The PDK used here is ASAP7 with modified .lib files: the timing, capacitance and power values were changed, while the .lef, .gds and wire RC files are unchanged. All results below are for the modified .lib, and differ from what the original PDK gives.

## src/rtl/mips_alu.sv

```systemverilog
// ---------------------------------------------------------------------------
// mips_alu
//
// Single-cycle-latency 32-bit MIPS-style ALU. Operands and command are
// sampled on each rising clk edge and the result plus flags are registered,
// so a new operation can be issued every cycle with no handshake.
//
// Ports
//   clk      in   1   rising-edge clock
//   reset_n  in   1   synchronous active-low reset (outputs -> res=0, zero=1)
//   opA      in  32   operand A, two's complement
//   opB      in  32   operand B, two's complement
//   cin      in   1   carry-in, consumed by ADD only
//   cmd      in   3   0 ADD, 1 SUB, 2 XOR, 3 SLT, 4 AND, 5 ERROR, 6 NOR, 7 OR
//   res      out 32   registered result
//   zero     out  1   registered, 1 when res is all zeros
//   ovf      out  1   registered signed overflow (ADD/SUB only)
//   cout     out  1   registered carry (ADD) or borrow (SUB)
// ---------------------------------------------------------------------------
module mips_alu (
    input  logic        clk,
    input  logic        reset_n,
    input  logic [31:0] opA,
    input  logic [31:0] opB,
    input  logic        cin,
    input  logic [2:0]  cmd,
    output logic [31:0] res,
    output logic        zero,
    output logic        ovf,
    output logic        cout
);

    localparam logic [2:0] CMD_ADD = 3'd0;
    localparam logic [2:0] CMD_SUB = 3'd1;
    localparam logic [2:0] CMD_XOR = 3'd2;
    localparam logic [2:0] CMD_SLT = 3'd3;
    localparam logic [2:0] CMD_AND = 3'd4;
    localparam logic [2:0] CMD_ERR = 3'd5;
    localparam logic [2:0] CMD_NOR = 3'd6;
    localparam logic [2:0] CMD_OR  = 3'd7;

    // Bitwise results, built per bit so each lane is a single LUT function.
    logic [31:0] and_bits;
    logic [31:0] or_bits;
    logic [31:0] xor_bits;
    logic [31:0] nor_bits;

    genvar gi;
    generate
        for (gi = 0; gi < 32; gi = gi + 1) begin : g_logic
            assign and_bits[gi] = opA[gi] & opB[gi];
            assign or_bits[gi]  = opA[gi] | opB[gi];
            assign xor_bits[gi] = opA[gi] ^ opB[gi];
            assign nor_bits[gi] = ~(opA[gi] | opB[gi]);
        end
    endgenerate

    // 33-bit adders: bit 32 is the carry out of bit 31.
    logic [32:0] sum_full;
    logic [32:0] diff_full;
    logic        add_ovf;
    logic        sub_ovf;
    logic        slt_bit;

    assign sum_full  = {1'b0, opA} + {1'b0, opB} + {32'd0, cin};
    // Subtract as opA + ~opB + 1; the raw carry is the inverse of borrow.
    assign diff_full = {1'b0, opA} + {1'b0, ~opB} + 33'd1;

    assign add_ovf = (opA[31] == opB[31]) && (sum_full[31] != opA[31]);
    assign sub_ovf = (opA[31] != opB[31]) && (diff_full[31] != opA[31]);
    // Sign of the difference corrected by overflow gives a true signed
    // less-than even at the extremes (e.g. 0x80000000 vs 0x7FFFFFFF).
    assign slt_bit = diff_full[31] ^ sub_ovf;

    logic [31:0] res_next;
    logic        cout_next;
    logic        ovf_next;

    always_comb begin
        res_next  = 32'd0;
        cout_next = 1'b0;
        ovf_next  = 1'b0;
        case (cmd)
            CMD_ADD: begin
                res_next  = sum_full[31:0];
                cout_next = sum_full[32];
                ovf_next  = add_ovf;
            end
            CMD_SUB: begin
                res_next  = diff_full[31:0];
                cout_next = ~diff_full[32];
                ovf_next  = sub_ovf;
            end
            CMD_XOR: res_next = xor_bits;
            CMD_SLT: res_next = {31'd0, slt_bit};
            CMD_AND: res_next = and_bits;
            CMD_ERR: res_next = 32'd0;
            CMD_NOR: res_next = nor_bits;
            CMD_OR:  res_next = or_bits;
            default: res_next = 32'd0;
        endcase
    end

    logic [31:0] res_reg;
    logic        zero_reg;
    logic        ovf_reg;
    logic        cout_reg;

    always_ff @(posedge clk) begin
        if (!reset_n) begin
            res_reg  <= 32'd0;
            zero_reg <= 1'b1;
            ovf_reg  <= 1'b0;
            cout_reg <= 1'b0;
        end else begin
            res_reg  <= res_next;
            zero_reg <= (res_next == 32'd0);
            ovf_reg  <= ovf_next;
            cout_reg <= cout_next;
        end
    end

    assign res  = res_reg;
    assign zero = zero_reg;
    assign ovf  = ovf_reg;
    assign cout = cout_reg;

endmodule

```

## config.mk

```make
export PLATFORM = asap7
export DESIGN_NAME = mips_alu
export DESIGN_NICKNAME = d
export VERILOG_FILES = /design/src/rtl/mips_alu.sv
export SDC_FILE = /design/constraint.sdc
export NUM_CORES = 1
export LEC_CHECK = 0
export BC_NLDM_LIB_FILES = /design/modified/asap7sc7p5t_AO_RVT_FF_nldm_211120.lib /design/modified/asap7sc7p5t_INVBUF_RVT_FF_nldm_220122.lib /design/modified/asap7sc7p5t_OA_RVT_FF_nldm_211120.lib /design/modified/asap7sc7p5t_SIMPLE_RVT_FF_nldm_211120.lib /design/modified/asap7sc7p5t_SEQ_RVT_FF_nldm_220123.lib
export BUFFER_PORTS_ARGS = -buffer_cell BUFx4_ASAP7_75t_R
export CORE_MARGIN = 2
export CORE_UTILIZATION = 35
export CORNER = BC
export CTS_BUF_LIST = BUFx8_ASAP7_75t_R BUFx16f_ASAP7_75t_R
export DETAILED_ROUTE_END_ITERATION = 8
export HOLD_SLACK_MARGIN = 2.0
export PLACE_DENSITY_LB_ADDON = 0.3
export REMOVE_ABC_BUFFERS = 1
export SLEW_MARGIN = 20
export SYNTH_ARGS = -nofsm -noshare
export SYNTH_HDL_FRONTEND = slang
export SYNTH_SLANG_ARGS = --single-unit
export TNS_END_PERCENT = 50
```

## constraint.sdc

```tcl
# times in ps, capacitances in fF
create_clock -name clk -period 1400 [get_ports clk]
set_input_delay 70 -clock clk [delete_from_list [all_inputs] [get_ports clk]]
set_output_delay 70 -clock clk [all_outputs]
set_load 2 [all_outputs]
```

## asap7_excerpts/config.mk

```make
# Some lines of asap7/config.mk
# The design's config.mk overrides what is set with ?=.
export DONT_USE_CELLS          = *x1p*_ASAP7* *xp*_ASAP7*
export DONT_USE_CELLS          += SDF* ICG*
export PLACE_DENSITY ?= 0.60
export MIN_ROUTING_LAYER       ?= M2
export MIN_CLK_ROUTING_LAYER   ?= M4
export MAX_ROUTING_LAYER       ?= M7
```

## asap7_excerpts/tech.lef

```lef
# Some lines of asap7/lef/asap7_tech_1x_201209.lef
LAYER M1
  TYPE ROUTING ;
  DIRECTION VERTICAL ;
  PITCH 0.036 ;
  WIDTH 0.018 ;
END M1
LAYER M2
  TYPE ROUTING ;
  DIRECTION HORIZONTAL ;
  WIDTH 0.018 ;
  PITCH 0.045 0.036 ;
END M2
LAYER M3
  TYPE ROUTING ;
  DIRECTION VERTICAL ;
  PITCH 0.036 ;
  WIDTH 0.018 ;
END M3
LAYER M4
  TYPE ROUTING ;
  DIRECTION HORIZONTAL ;
  PITCH 0.048 ;
  WIDTH 0.024 ;
END M4
LAYER M5
  TYPE ROUTING ;
  DIRECTION VERTICAL ;
  PITCH 0.048 ;
  WIDTH 0.024 ;
END M5
LAYER M6
  TYPE ROUTING ;
  DIRECTION HORIZONTAL ;
  PITCH 0.064 ;
  WIDTH 0.032 ;
END M6
LAYER M7
  TYPE ROUTING ;
  DIRECTION VERTICAL ;
  PITCH 0.064 ;
  WIDTH 0.032 ;
  TYPE ROUTING ;
  DIRECTION VERTICAL ;
END M7
# Some lines of asap7/lef/asap7sc7p5t_28_R_1x_220121a.lef
SITE asap7sc7p5t
  CLASS CORE ;
  SIZE 0.054 BY 0.270 ;
END asap7sc7p5t
```

## asap7_excerpts/setRC.tcl

```tcl
# Some lines of asap7/setRC.tcl
# kohm/um and fF/um, for estimates until the routed wires are extracted.
set_layer_rc -layer M2 -resistance 4.62311E-02 -capacitance 1.84542E-01
set_layer_rc -layer M3 -resistance 3.63251E-02 -capacitance 1.53955E-01
set_layer_rc -layer M4 -resistance 2.03083E-02 -capacitance 1.89434E-01
set_layer_rc -layer M5 -resistance 1.93005E-02 -capacitance 1.71593E-01
set_layer_rc -layer M6 -resistance 1.18619E-02 -capacitance 1.76146E-01
set_layer_rc -layer M7 -resistance 1.25311E-02 -capacitance 1.47030E-01
set_wire_rc -signal -resistance 3.23151E-02 -capacitance 1.73323E-01
set_wire_rc -clock -resistance 5.13971E-02 -capacitance 1.44549E-01
```

## asap7_excerpts/modified/cells.lib

```liberty
/* modified .lib: these are not the original PDK's values */
/* An excerpt, not the whole library; the values are the modified ones that the flow read. Cells:
   for some kinds of gate, the type with the most instances after synthesis of the first run. It
   also covers part of the worst setup path after layout of the first run. Delay tables are given
   for some arcs of that path, cut to the rows and columns near its slews and loads. Of an arc's
   conditions, only those that set its delay on the path are kept. The other tables are samples, cut
   to their first index points. Units and nominal conditions, the same in each file, are given once.
   Other cells, attributes and tables are omitted. */
/* /design/modified/asap7sc7p5t_AO_RVT_FF_nldm_211120.lib (modified) */
library (asap7sc7p5t_AO_RVT_FF_nldm_211120) {
  delay_model : table_lookup;
  capacitive_load_unit (1,ff);
  leakage_power_unit : "1pW";
  time_unit : "1ps";
  voltage_unit : "1V";
  nom_voltage : 0.77;
  lu_table_template (delay_template_7x7_x1) {
    variable_1 : input_net_transition;
    variable_2 : total_output_net_capacitance;
  }
  power_lut_template (power_template_7x7_x1) {
    variable_1 : input_transition_time;
    variable_2 : total_output_net_capacitance;
  }
  cell (AO21x1_ASAP7_75t_R) {
    area : 0.08748;
    leakage_power () {
      value : 32.806;
    }
    pin (Y) {
      direction : output;
      function : "(A1 * A2) + (B)";
      max_capacitance : 46.08;
      internal_power () {
        related_pin : "B";
        when : "(!A1 * !A2)";
        rise_power (power_template_7x7_x1) {
          index_1 ("5, 10");
          index_2 ("0.72, 1.44");
          values ( \
            "0.10837, 0.113468", \
            "0.103166, 0.107361" \
          );
        }
      }
    }
    pin (A1) {
      direction : input;
      capacitance : 0.663409;
    }
    pin (A2) {
      direction : input;
      capacitance : 0.678565;
    }
    pin (B) {
      direction : input;
      capacitance : 0.678875;
    }
  }
  cell (AO222x2_ASAP7_75t_R) {
    area : 0.17496;
    pin (Y) {
      direction : output;
      function : "(A1 * A2) + (B1 * B2) + (C1 * C2)";
      max_capacitance : 92.16;
      timing () {
        related_pin : "C1";
        timing_sense : positive_unate;
        timing_type : combinational;
        when : "(A1 * !A2 * B1 * !B2 * C2)";
        cell_fall (delay_template_7x7_x1) {
          index_1 ("10, 20, 40");
          index_2 ("1.44, 2.88");
          values ( \
            "49.269, 54.4703", \
            "53.5907, 58.8049", \
            "63.8252, 68.6214" \
          );
        }
      }
    }
    pin (A1) {
      direction : input;
      capacitance : 0.65485;
    }
    pin (A2) {
      direction : input;
      capacitance : 0.618326;
    }
    pin (B1) {
      direction : input;
      capacitance : 0.650745;
    }
    pin (B2) {
      direction : input;
      capacitance : 0.601084;
    }
    pin (C1) {
      direction : input;
      capacitance : 0.698028;
    }
    pin (C2) {
      direction : input;
      capacitance : 0.652008;
    }
  }
}
/* /design/modified/asap7sc7p5t_INVBUF_RVT_FF_nldm_220122.lib (modified) */
library (asap7sc7p5t_INVBUF_RVT_FF_nldm_211120) {
  lu_table_template (delay_template_7x7_x1) {
    variable_1 : input_net_transition;
    variable_2 : total_output_net_capacitance;
  }
  cell (BUFx2_ASAP7_75t_R) {
    area : 0.0729;
    leakage_power () {
      value : 43.4893;
    }
    pin (Y) {
      direction : output;
      function : "A";
      max_capacitance : 92.16;
    }
    pin (A) {
      direction : input;
      capacitance : 0.68668;
    }
  }
  cell (BUFx4_ASAP7_75t_R) {
    area : 0.10206;
    pin (Y) {
      direction : output;
      function : "A";
      max_capacitance : 184.32;
      timing () {
        related_pin : "A";
        timing_sense : positive_unate;
        timing_type : combinational;
        cell_fall (delay_template_7x7_x1) {
          index_1 ("5, 10");
          index_2 ("2.88, 5.76, 11.52, 23.04");
          values ( \
            "19.7052, 22.3729, 26.8019, 34.5013", \
            "21.271, 23.9876, 28.4327, 36.1442" \
          );
        }
      }
    }
    pin (A) {
      direction : input;
      capacitance : 0.69254;
    }
  }
  cell (INVx1_ASAP7_75t_R) {
    area : 0.04374;
    leakage_power () {
      value : 14.6773;
    }
    pin (Y) {
      direction : output;
      function : "!A";
      max_capacitance : 46.08;
      timing () {
        related_pin : "A";
        timing_sense : negative_unate;
        timing_type : combinational;
        cell_rise (delay_template_7x7_x1) {
          index_1 ("5, 10, 20, 40");
          index_2 ("0.72, 1.44, 2.88, 5.76");
          values ( \
            "9.36947, 12.9321, 19.9083, 33.6678", \
            "12.0358, 15.9658, 22.9105, 36.7418", \
            "15.8091, 21.0294, 29.2552, 43.0938", \
            "21.0803, 28.0029, 39.0221, 55.7077" \
          );
        }
      }
    }
    pin (A) {
      direction : input;
      capacitance : 0.943528;
    }
  }
}
/* /design/modified/asap7sc7p5t_OA_RVT_FF_nldm_211120.lib (modified) */
library (asap7sc7p5t_OA_RVT_FF_nldm_211120) {
  lu_table_template (delay_template_7x7_x1) {
    variable_1 : input_net_transition;
    variable_2 : total_output_net_capacitance;
  }
  cell (OA211x2_ASAP7_75t_R) {
    area : 0.11664;
    leakage_power () {
      value : 41.7506;
    }
    pin (Y) {
      direction : output;
      function : "(A1 * B * C) + (A2 * B * C)";
      max_capacitance : 92.16;
      timing () {
        related_pin : "A1";
        timing_sense : positive_unate;
        timing_type : combinational;
        cell_fall (delay_template_7x7_x1) {
          index_1 ("20, 40, 80");
          index_2 ("1.44, 2.88, 5.76, 11.52");
          values ( \
            "40.6043, 45.0258, 52.2277, 64.485", \
            "47.1127, 51.6197, 58.8812, 71.163", \
            "57.1328, 61.8332, 69.3715, 81.9394" \
          );
        }
      }
    }
    pin (A1) {
      direction : input;
      capacitance : 0.735986;
    }
    pin (A2) {
      direction : input;
      capacitance : 0.77577;
    }
    pin (B) {
      direction : input;
      capacitance : 0.594343;
    }
    pin (C) {
      direction : input;
      capacitance : 0.608275;
    }
  }
}
/* /design/modified/asap7sc7p5t_SIMPLE_RVT_FF_nldm_211120.lib (modified) */
library (asap7sc7p5t_SIMPLE_RVT_FF_nldm_250407) {
  lu_table_template (delay_template_7x7) {
    variable_1 : input_net_transition;
    variable_2 : total_output_net_capacitance;
  }
  power_lut_template (power_template_7x7) {
    variable_1 : input_transition_time;
    variable_2 : total_output_net_capacitance;
  }
  cell (AND2x2_ASAP7_75t_R) {
    area : 0.08748;
    cell_leakage_power : 59.4032;
    leakage_power () {
      value : 59.4032;
    }
    pin (Y) {
      direction : output;
      function : "(A * B)";
      max_capacitance : 92.16;
      internal_power () {
        related_pin : "B";
        rise_power (power_template_7x7) {
          index_1 ("5, 10, 20");
          index_2 ("1.44, 2.88, 5.76");
          values ( \
            "0.410007, 0.423698, 0.436876", \
            "0.403807, 0.415775, 0.430286", \
            "0.396005, 0.403407, 0.418951" \
          );
        }
      }
    }
    pin (A) {
      direction : input;
      capacitance : 0.672977;
    }
    pin (B) {
      direction : input;
      capacitance : 0.686643;
    }
  }
  cell (AND5x1_ASAP7_75t_R) {
    area : 0.11664;
    pin (Y) {
      direction : output;
      function : "(A * B * C * D * E)";
      max_capacitance : 368.64;
      timing () {
        related_pin : "A";
        timing_sense : positive_unate;
        timing_type : combinational;
        cell_rise (delay_template_7x7) {
          index_1 ("10, 20, 40");
          index_2 ("5.76, 11.52");
          values ( \
            "42.6298, 59.666", \
            "45.3268, 62.3796", \
            "49.8958, 67.0033" \
          );
        }
      }
    }
    pin (A) {
      direction : input;
      capacitance : 0.673279;
    }
    pin (B) {
      direction : input;
      capacitance : 0.620036;
    }
    pin (C) {
      direction : input;
      capacitance : 0.618355;
    }
    pin (D) {
      direction : input;
      capacitance : 0.617972;
    }
    pin (E) {
      direction : input;
      capacitance : 0.666882;
    }
  }
  cell (FAx1_ASAP7_75t_R) {
    area : 0.20412;
    pin (CON) {
      direction : output;
      function : "(!A * !B) + (!A * !CI) + (!B * !CI)";
      max_capacitance : 46.08;
      timing () {
        related_pin : "B";
        timing_sense : negative_unate;
        timing_type : combinational;
        when : "(A * !CI)";
        cell_fall (delay_template_7x7) {
          index_1 ("40, 80");
          index_2 ("2.88, 5.76, 11.52");
          values ( \
            "32.0787, 44.1489, 67.7133", \
            "40.8176, 55.8157, 80.3032" \
          );
        }
      }
    }
    pin (SN) {
      direction : output;
      function : "(A * B * !CI) + (A * !B * CI) + (!A * B * CI) + (!A * !B * !CI)";
      max_capacitance : 46.08;
    }
    pin (A) {
      direction : input;
      capacitance : 2.86059;
    }
    pin (B) {
      direction : input;
      capacitance : 3.13877;
    }
    pin (CI) {
      direction : input;
      capacitance : 2.31181;
    }
  }
  cell (MAJx2_ASAP7_75t_R) {
    area : 0.13122;
    cell_leakage_power : 50.3055;
    leakage_power () {
      value : 50.3055;
    }
    pin (Y) {
      direction : output;
      function : "(A * B) + (A * C) + (B * C)";
      max_capacitance : 92.16;
    }
    pin (A) {
      direction : input;
      capacitance : 0.924125;
    }
    pin (B) {
      direction : input;
      capacitance : 1.75098;
    }
    pin (C) {
      direction : input;
      capacitance : 1.50788;
    }
  }
  cell (NAND2x1_ASAP7_75t_R) {
    area : 0.08748;
    cell_leakage_power : 41.623;
    leakage_power () {
      value : 41.623;
    }
    pin (Y) {
      direction : output;
      function : "(!A) + (!B)";
      max_capacitance : 46.08;
      timing () {
        related_pin : "A";
        timing_sense : negative_unate;
        timing_type : combinational;
        cell_rise (delay_template_7x7) {
          index_1 ("5, 10");
          index_2 ("0.72, 1.44, 2.88");
          values ( \
            "14.1915, 17.8557, 24.9782", \
            "17.191, 20.877, 28.048" \
          );
        }
      }
    }
    pin (A) {
      direction : input;
      capacitance : 1.18688;
    }
    pin (B) {
      direction : input;
      capacitance : 1.1886;
    }
  }
  cell (NOR2x1_ASAP7_75t_R) {
    area : 0.08748;
    cell_leakage_power : 26.1476;
    leakage_power () {
      value : 26.1476;
    }
    pin (Y) {
      direction : output;
      function : "(!A * !B)";
      max_capacitance : 46.08;
      timing () {
        related_pin : "A";
        timing_sense : negative_unate;
        timing_type : combinational;
        cell_rise (delay_template_7x7) {
          index_1 ("5, 10");
          index_2 ("0.72, 1.44, 2.88");
          values ( \
            "7.82545, 10.0042, 14.2655", \
            "9.23107, 11.4793, 15.762" \
          );
        }
      }
    }
    pin (A) {
      direction : input;
      capacitance : 1.44896;
    }
    pin (B) {
      direction : input;
      capacitance : 1.46857;
    }
  }
  cell (OR3x1_ASAP7_75t_R) {
    area : 0.08748;
    cell_leakage_power : 42.2279;
    leakage_power () {
      value : 42.2279;
    }
    pin (Y) {
      direction : output;
      function : "(A) + (B) + (C)";
      max_capacitance : 46.08;
      timing () {
        related_pin : "A";
        timing_sense : positive_unate;
        timing_type : combinational;
        cell_rise (delay_template_7x7) {
          index_1 ("5, 10, 20");
          index_2 ("0.72, 1.44, 2.88");
          values ( \
            "10.1852, 12.3074, 16.2851", \
            "11.62, 13.7449, 17.7303", \
            "13.5799, 15.7353, 19.7752" \
          );
        }
      }
    }
    pin (A) {
      direction : input;
      capacitance : 0.823656;
    }
    pin (B) {
      direction : input;
      capacitance : 0.772616;
    }
    pin (C) {
      direction : input;
      capacitance : 0.814298;
    }
  }
  cell (XOR2x2_ASAP7_75t_R) {
    area : 0.16038;
    cell_leakage_power : 82.0144;
    leakage_power () {
      value : 82.0144;
    }
    pin (Y) {
      direction : output;
      function : "(A * !B) + (!A * B)";
      max_capacitance : 92.16;
      timing () {
        related_pin : "A";
        timing_sense : non_unate;
        timing_type : combinational;
        cell_rise (delay_template_7x7) {
          index_1 ("5, 10, 20");
          index_2 ("1.44, 2.88, 5.76");
          values ( \
            "30.0428, 33.4051, 39.1287", \
            "31.9511, 35.3188, 41.0413", \
            "35.27, 38.6405, 44.3666" \
          );
        }
      }
    }
    pin (A) {
      direction : input;
      capacitance : 1.11533;
    }
    pin (B) {
      direction : input;
      capacitance : 1.21155;
    }
  }
}
/* /design/modified/asap7sc7p5t_SEQ_RVT_FF_nldm_220123.lib (modified) */
library (asap7sc7p5t_SEQ_RVT_FF_nldm_220123) {
  lu_table_template (delay_template_7x7) {
    variable_1 : input_net_transition;
    variable_2 : total_output_net_capacitance;
  }
  power_lut_template (passive_power_template_7x1) {
    variable_1 : input_transition_time;
  }
  cell (DFFHQNx1_ASAP7_75t_R) {
    area : 0.2916;
    leakage_power () {
      value : 67.8141;
    }
    pin (QN) {
      direction : output;
      function : "IQN";
      max_capacitance : 46.08;
      timing () {
        related_pin : "CLK";
        timing_sense : non_unate;
        timing_type : rising_edge;
        cell_rise (delay_template_7x7) {
          index_1 ("5, 10");
          index_2 ("0.72, 1.44, 2.88");
          values ( \
            "52.6576, 57.8545, 66.3513", \
            "55.1114, 60.2461, 68.7526" \
          );
        }
      }
    }
    pin (CLK) {
      direction : input;
      capacitance : 0.579431;
      internal_power () {
        when : "(!D * !QN)";
        fall_power (passive_power_template_7x1) {
          index_1 ("5, 10, 20");
          values ( \
            "0.547454, 0.543034, 0.539102" \
          );
        }
      }
    }
    pin (D) {
      direction : input;
      capacitance : 0.689698;
    }
    ff (IQN,IQNN) {
      clocked_on : "CLK";
      next_state : "!D";
    }
  }
}
```

(results with the modified .lib)
[Use of the excerpt's cells after synthesis of the first run]
Instances and area
  AND2x2: count 110, area of all instances 9.623 um2
  INVx1: count 104, area of all instances 4.549 um2
  AO21x1: count 103, area of all instances 9.010 um2
  NOR2x1: count 59, area of all instances 5.161 um2
  BUFx2: count 57, area of all instances 4.155 um2
  XOR2x2: count 46, area of all instances 7.377 um2
  OA211x2: count 45, area of all instances 5.249 um2
  NAND2x1: count 43, area of all instances 3.762 um2
  MAJx2: count 37, area of all instances 4.855 um2
  OR3x1: count 36, area of all instances 3.149 um2
  DFFHQNx1: count 35, area of all instances 10.206 um2
  AND5x1: count 6, area of all instances 0.700 um2
  FAx1: count 3, area of all instances 0.612 um2
  AO222x2: count 3, area of all instances 0.525 um2
  types not in the excerpt (37): count 434, area of all instances 54.340 um2
  total: count 1121, area of all instances 123.274 um2

[Cell delays on the worst setup path of the routed design of the first run]
Loads are pin plus wire capacitance. Wire resistance can move a delay away from a plain table lookup.
Start of the path
  path type: input to register
  input arrival: 70.0 ps
Arc by arc
  BUFx4: timing arc A -> Y, edge in and out fall -> fall, wire delay to the input 0.1 ps, input slew 0.4 ps, fanout 7, output load 6.07 fF, arc delay 20.8 ps, output arrival 90.9 ps
  INVx1: timing arc A -> Y, edge in and out fall -> rise, wire delay to the input 0.7 ps, input slew 14.5 ps, fanout 4, output load 5.58 fF, arc delay 38.6 ps, output arrival 130.2 ps
  FAx1: timing arc B -> CON, edge in and out rise -> fall, wire delay to the input 0.3 ps, input slew 66.6 ps, fanout 2, output load 4.10 fF, arc delay 43.7 ps, output arrival 174.2 ps
  FAx1: timing arc CI -> CON, edge in and out fall -> rise, wire delay to the input 0.3 ps, input slew 57.9 ps, fanout 2, output load 2.31 fF, arc delay 37.7 ps, output arrival 212.2 ps
  INVx1: timing arc A -> Y, edge in and out rise -> fall, wire delay to the input 0.2 ps, input slew 51.4 ps, fanout 1, output load 1.56 fF, arc delay 26.4 ps, output arrival 238.8 ps
  MAJx2: timing arc C -> Y, edge in and out fall -> fall, wire delay to the input 0.1 ps, input slew 33.9 ps, fanout 3, output load 3.56 fF, arc delay 30.0 ps, output arrival 268.9 ps
  OA21x2: timing arc A2 -> Y, edge in and out fall -> fall, wire delay to the input 0.3 ps, input slew 15.2 ps, fanout 4, output load 4.02 fF, arc delay 37.7 ps, output arrival 306.9 ps
  OA211x2: timing arc A1 -> Y, edge in and out fall -> fall, wire delay to the input 0.7 ps, input slew 24.2 ps, fanout 4, output load 5.11 fF, arc delay 51.6 ps, output arrival 359.2 ps
  OA211x2: timing arc A1 -> Y, edge in and out fall -> fall, wire delay to the input 1.2 ps, input slew 34.0 ps, fanout 2, output load 2.42 fF, arc delay 48.1 ps, output arrival 408.6 ps
  AO222x2: timing arc C1 -> Y, edge in and out fall -> fall, wire delay to the input 0.1 ps, input slew 22.0 ps, fanout 2, output load 2.57 fF, arc delay 58.6 ps, output arrival 467.3 ps
  INVx1: timing arc A -> Y, edge in and out fall -> rise, wire delay to the input 0.2 ps, input slew 28.8 ps, fanout 1, output load 0.89 fF, arc delay 19.5 ps, output arrival 487.0 ps
  OA22x2: timing arc A1 -> Y, edge in and out rise -> rise, wire delay to the input 0.0 ps, input slew 22.8 ps, fanout 2, output load 2.87 fF, arc delay 38.4 ps, output arrival 525.4 ps
  AND5x1: timing arc A -> Y, edge in and out rise -> rise, wire delay to the input 0.5 ps, input slew 20.8 ps, fanout 1, output load 0.88 fF, arc delay 31.1 ps, output arrival 557.0 ps
  AND5x1: timing arc E -> Y, edge in and out rise -> rise, wire delay to the input 0.1 ps, input slew 15.1 ps, fanout 1, output load 0.78 fF, arc delay 32.8 ps, output arrival 589.9 ps
  AO21x2: timing arc A1 -> Y, edge in and out rise -> rise, wire delay to the input 0.1 ps, input slew 14.4 ps, fanout 1, output load 0.74 fF, arc delay 26.0 ps, output arrival 616.0 ps
At the end point
  data arrival time: 616.0 ps
  required time: 1426.5 ps
  setup slack: 810.5 ps

(results with the modified .lib)
==> results of run 1 <==
[logic make-up after synthesis]
kind of cell,after synthesis,share of synthesized area
AOI/OAI and AO/OA,396,0.393
xor gates and xnor gates,74,0.0963
adders and majority gates,40,0.0444
buffers and inverters,192,0.0963
DFF,35,0.0828
and+or+nand+nor,384,0.287
[area by class of cell]
type,instances,area (sq um)
clock buffer,5,0.875
tap,136,3.97
timing repair buffer,107,10.9
multi-input combinational,894,101
fill,1817,210
clock inverter,3,0.219
inverter,113,5.26
sequential,35,10.2
[power by group]
| part | internal (mW) | total [mW] | switching [mW] |
|---|---|---|---|
| clock network | 0.0142 | 0.0311 | 0.0169 |
| logic | 0.0633 | 0.162 | 0.0986 |
| registers | 0.0320 | 0.0333 | 0.00135 |
[how the worst min path moves through the flow]
stage / start / endpoint / slack (ps) / depth (start not counted)
floorplan: reset_n / res[13] / 65 / 1
global placement: reset_n / res[17] / 93 / 2
detailed placement: reset_n / res[15] / 93 / 2
CTS: reset_n / res[23] / 48 / 2
global route: reset_n / res[15] / 49 / 2
finish: reset_n / res[15] / 50 / 2
[per-stage QoR]
stage | hold slack [ps] | utilization
floorplan | 65.4 | -
global placement | 93.2 | 0.383
global route | 49.0 | 0.387
detailed placement | 93.4 | 0.383
finish | 50.0 | 0.387
CTS | 48.5 | 0.387
[cell usage after synthesis, drive strengths merged]
cell type	instances
AO211	1
OR2	26
NAND2	46
FA	3
AO221	33
BUF	79
OA211	45
AND2	110
NOR2	59
AND3	59
AOI221	9
AO32	47
AO31	16
AOI21	24
OA21	35
AO21	107
AO222	3
XOR2	46
DFFHQN	35
AND5	6
OA221	2
OAI21	31
AND4	18
OA22	3
AO22	13
OR3	36
AOI211	17
OR4	10
XNOR2	28
OA31	2
AOI22	6
INV	113
NOR3	7
OAI22	2
OR5	3
MAJ	37
NAND3	4
[routing by layer]
metal / wire [um] / vias to the layer above
M3: 1780 / 850
M5: 128 / 2
M7: 0 / -
M1: - / 4151
M4: 524 / 87
M6: 0 / 0
M2: 1530 / 6284
==> impl_metrics.py, run 1 <==
metrics = {
    "run_status": {
        "status": "complete, no violations",
    },
    "power_and_ir_drop": {
        "powerDensity_mw_per_mm2": 1710,
        "ir_drop_v": 0.000471,
        "power.total_uw": 226,
        "leakage_nw": 42.7,
    },
    "worst_setup_path": {
        "critPathArrivalTime_ps": 616,
        "crit_path_top_delay_cell": "AO222x2",
        "endpoint": "zero",
        "cp_cell_sequence": "BUFx4 > INVx1 > FAx1 > FAx1 > INVx1 > MAJx2 > OA21x2 > OA211x2 > OA211x2 > AO222x2 > INVx1 > OA22x2 > AND5x1 > AND5x1 > AO21x2",
        "startpoint_type": "primary input",
        "cp.depth": 15,
        "crit_path_frequent_cell": "INVx1",
        "worst-path-buf-inv": 4,
        "crit_required_ps": 1426,
        "slowest_delay_ps": 59,
        "criticalPathCategory": "in2reg",
        "end_kind": "flip-flop",
        "worst-path-max-fanout": 7,
        "cpLargestDelayFamily": "compound AO/OA/AOI/OAI gates",
        "setup.worst_path.start": "opB[0]",
    },
    "global_routing": {
        "m3_usage": 0.166,
        "grt_max_degree": 47,
        "m2_usage": 0.216,
        "m4_usage": 0.0265,
        "busiest_layer": "M2",
        "grt_pass1_vias": 9528,
        "grtUsageTotal": 0.0881,
        "grt_first_pass_wirelength_um": 5710,
        "grt-ovfl-total": 0,
    },
    "drt": {
        "drcViolationCount": 0,
        "wl_per_cell_um": 3.07,
        "drt_pass1_iterations": 4,
        "vias": 11400,
        "dr.first_iter.drc_count": 323,
        "ant_nets": 0,
        "routed_wirelength_um": 3970,
        "routed_via_density": 8.80,
    },
    "clocking": {
        "clock_sinks": 35,
        "cts_resized": 0,
        "cts_tree": "built",
        "post_cts.repair.setup_buffers": 0,
        "cts.clk_slew.worst_paths_ps": 13,
        "clk_root_buffer_cell": "BUFx8",
        "cts_buffers": 5,
        "postCtsHoldBufs": 0,
        "clk_path_buf_depth": 2,
        "htree_levels": 2,
    },
    "floorplanning": {
        "design.die.area_sq_um": 518,
        "core-area_sq_um": 343,
        "start_util": 0.359,
        "die_x_um": 22.8,
        "ios": 105,
        "chipHeight_um": 22.8,
        "num_rows": 68,
    },
    "cells_and_area": {
        "layout_commonest_cell": "AND2x2",
        "nets": 1229,
        "finalInstanceArea_sq_um": 133,
        "drive_gt1_frac": 0.424,
        "area_growth_pct": 7.57,
        "final_cell_mix": "AND2x2, BUFx4, AO21x1",
        "largest_reg_flops": 32,
        "n_antenna_cell": 0,
        "fin_cells": 1293,
    },
    "synthesis": {
        "synth_area_leaders": "DFFHQNx1, AND2x2, AO21x1",
        "synth_cells": 1121,
        "ys_types": 51,
        "synth-seq-cells": 35,
        "synth_top_cell_by_area": "DFFHQNx1",
        "synth_area_sq_um": 123,
        "yosysSeqAreaShare": 0.0828,
        "synth_area_per_cell_sq_um": 0.110,
        "synth_top_area_share": 0.0828,
        "ys_warn_count": 1,
    },
    "hold_path": {
        "hp-class": "in2reg",
    },
    "timing": {
        "drv_slew": 0,
        "setup_slack_ps": 810,
        "tightestPinTransition_ps": 213,
        "hold_violations": 0,
        "period_minus_slack_ps": 590,
        "timing.slew.headroom": 0.334,
        "tns_ps": 0,
        "fmax_mhz": 1700,
        "grt_setup_unrepaired": "no",
        "final_min_period_over_clock_period": 0.421,
        "setup_viol": 0,
    },
    "placement": {
        "place_inst": 1285,
        "place_ws_ps": 767,
        "dp_hpwl_um": 3170,
        "place_area_sq_um": 132,
        "io_buffers": 104,
        "gp_congestion": 0.627,
    },
    "flow_run": {
        "drv_cap": 0,
    },
}
Note: power is estimated with default switching activity, not from simulation.
==> inputs of run 2 (changes only) <==
==> constraint.sdc (replaced) <==
# times in ps, capacitances in fF
create_clock -name clk -period 480 [get_ports clk]
set_input_delay 24 -clock clk [delete_from_list [all_inputs] [get_ports clk]]
set_output_delay 24 -clock clk [all_outputs]
set_load 2 [all_outputs]
(results with the modified .lib)
==> run 2 against run 1 <==
  * Setup slack got worse by 800 ps
  * Die area is the same
  * Count of clock-buffer cells in the layout unchanged
  * Sequential share of layout area is 0.64 points lower
  * Non-clock buffer count up 135
  * First-iteration DRC count shrank 11%
  * Wire length increased by 1.5%
  * Power increased to 3.1 times the previous value
  * Critical endpoint unchanged
  * Sequential power grew to 2.9 times the previous value
  * Combinational power grew to 3.2 times the previous value
==> impl_metrics.py, run 2 (synthesis gave the netlist of run 1 again) <==
metrics = {
    "worst_setup_path": {
        "end_kind": "flip-flop",
        "cpLargestDelayFamily": "compound AO/OA/AOI/OAI gates",
        "crit_path_top_delay_cell": "AO222x2",
        "worst-path-buf-inv": 4,
        "setup.worst_path.start": "opA[0]",
        "criticalPathCategory": "in2reg",
        "endpoint": "zero",
        "crit_required_ps": 505,
        "cp_cell_sequence": "BUFx4 > INVx3 > FAx1 > FAx1 > INVx1 > MAJx2 > OA21x2 > OA211x2 > OA211x2 > AO222x2 > INVx1 > OA22x2 > AND5x1 > AND5x1 > AO21x2",
        "cp.depth": 15,
        "worst-path-max-fanout": 3,
        "slowest_delay_ps": 58,
        "critPathArrivalTime_ps": 496,
        "startpoint_type": "primary input",
    },
    "cells_and_area": {
        "fill_cells": 1853,
        "nets": 1364,
        "ff_latch_area_sq_um": 10.2,
        "multiInputGateArea_sq_um": 101,
        "largest_reg_flops": 32,
        "fin_cells": 1428,
        "drive_gt1_frac": 0.485,
        "final_cell_mix": "BUFx3, AND2x2, BUFx4",
        "layout_commonest_cell": "BUFx3",
        "n_antenna_cell": 0,
        "area_growth_pct": 17.3,
    },
    "drt": {
        "drcViolationCount": 0,
        "dr.first_iter.drc_count": 287,
        "ant_nets": 0,
        "drt_pass1_iterations": 4,
        "routed_via_density": 8.26,
        "wl_per_cell_um": 2.82,
        "routed_wirelength_um": 4030,
        "vias": 11800,
    },
    "clocking": {
        "clk_path_buf_depth": 2,
        "cts_buffers": 5,
        "cts.clk_slew.worst_paths_ps": 12,
        "htree_levels": 2,
        "cts_tree": "built",
        "clock_sinks": 35,
        "clk_root_buffer_cell": "BUFx8",
    },
    "global_routing": {
        "grt_pass1_vias": 10200,
        "grt_max_degree": 22,
        "grtUsageTotal": 0.0905,
        "grt-ovfl-total": 0,
        "grt_first_pass_wirelength_um": 5900,
    },
    "run_status": {
        "status": "complete, no violations",
    },
    "timing": {
        "tightestPinTransition_ps": 143,
        "period_minus_slack_ps": 471,
        "setup_viol": 0,
        "timing.slew.headroom": 0.553,
        "grt_setup_unrepaired": "no",
        "hold_violations": 0,
        "final_min_period_over_clock_period": 0.981,
        "drv_slew": 0,
        "fmax_mhz": 2120,
        "tns_ps": 0,
    },
    "power_and_ir_drop": {
        "ir_drop_v": 0.00134,
        "powerDensity_mw_per_mm2": 4890,
        "leakage_nw": 47.6,
        "power.total_uw": 707,
    },
    "placement": {
        "dp_hpwl_um": 3400,
        "place_inst": 1418,
        "gp_congestion": 0.647,
        "io_buffers": 104,
    },
    "floorplanning": {
        "num_rows": 68,
        "chipHeight_um": 22.8,
        "ios": 105,
        "design.die.area_sq_um": 518,
        "core-area_sq_um": 343,
        "die_x_um": 22.8,
        "start_util": 0.359,
    },
    "hold_path": {
        "hp-class": "in2reg",
    },
    "flow_run": {
        "drv_cap": 0,
    },
}
==> run 2: what timing repair did <==
| action | 4_1_cts | 5_1_grt |
|---|---|---|
| gates resized for setup | 1 | 2 |
| hold endpoints to repair | 3 | 0 |
| setup endpoints to repair | 1 | 1 |
| pin swaps | 2 | 2 |
| setup buffers | 1 | 0 |
| hold buffers | 1 | 0 |
==> run 2: area by class of cell <==
cell class,count,area share
clock inverters,3,0.00131
well taps,136,0.0274
flip-flops and latches,35,0.0706
clock buffers,5,0.00605
inverters,113,0.0366
multi-input cells,894,0.700
repair buffers,242,0.158
==> run 2: worst min path at each step <==
stage               slack, ps  cells past startpoint    start  endpoint
floorplan                  19                      1  reset_n   res[13]
global placement           46                      2  reset_n   res[15]
detailed placement         46                      2  reset_n   res[13]
CTS                        14                      3  reset_n   res[13]
global route               14                      3  reset_n   res[15]
finish                     16                      3  reset_n   res[15]
==> run 2: layer usage <==
layer,wire length (um),GRT usage,vias up
M2,1490,0.218,6341
M3,1830,0.175,942
M5,131,0.0187,0
M1,-,-,4421
M4,571,0.0262,98
M7,0,0,-
M6,0,0,0
==> run 2: stage by stage <==
stage	setup slack (ps)	hold WS, ps	instance area [sq um]	util
after floorplan	-48.3	19.4	117	-
after global placement	-55.3	45.6	143	0.418
after detailed placement	-55.3	46.2	143	0.418
after CTS	6.33	14.3	145	0.422
after global routing	1.39	14.4	145	0.422
final	9.16	15.6	145	0.422
==> run 2: power breakdown <==
part	switching (mW)	internal, mW
Clock	0.0455	0.0411
Combinational	0.302	0.221
Sequential	0.00392	0.0933
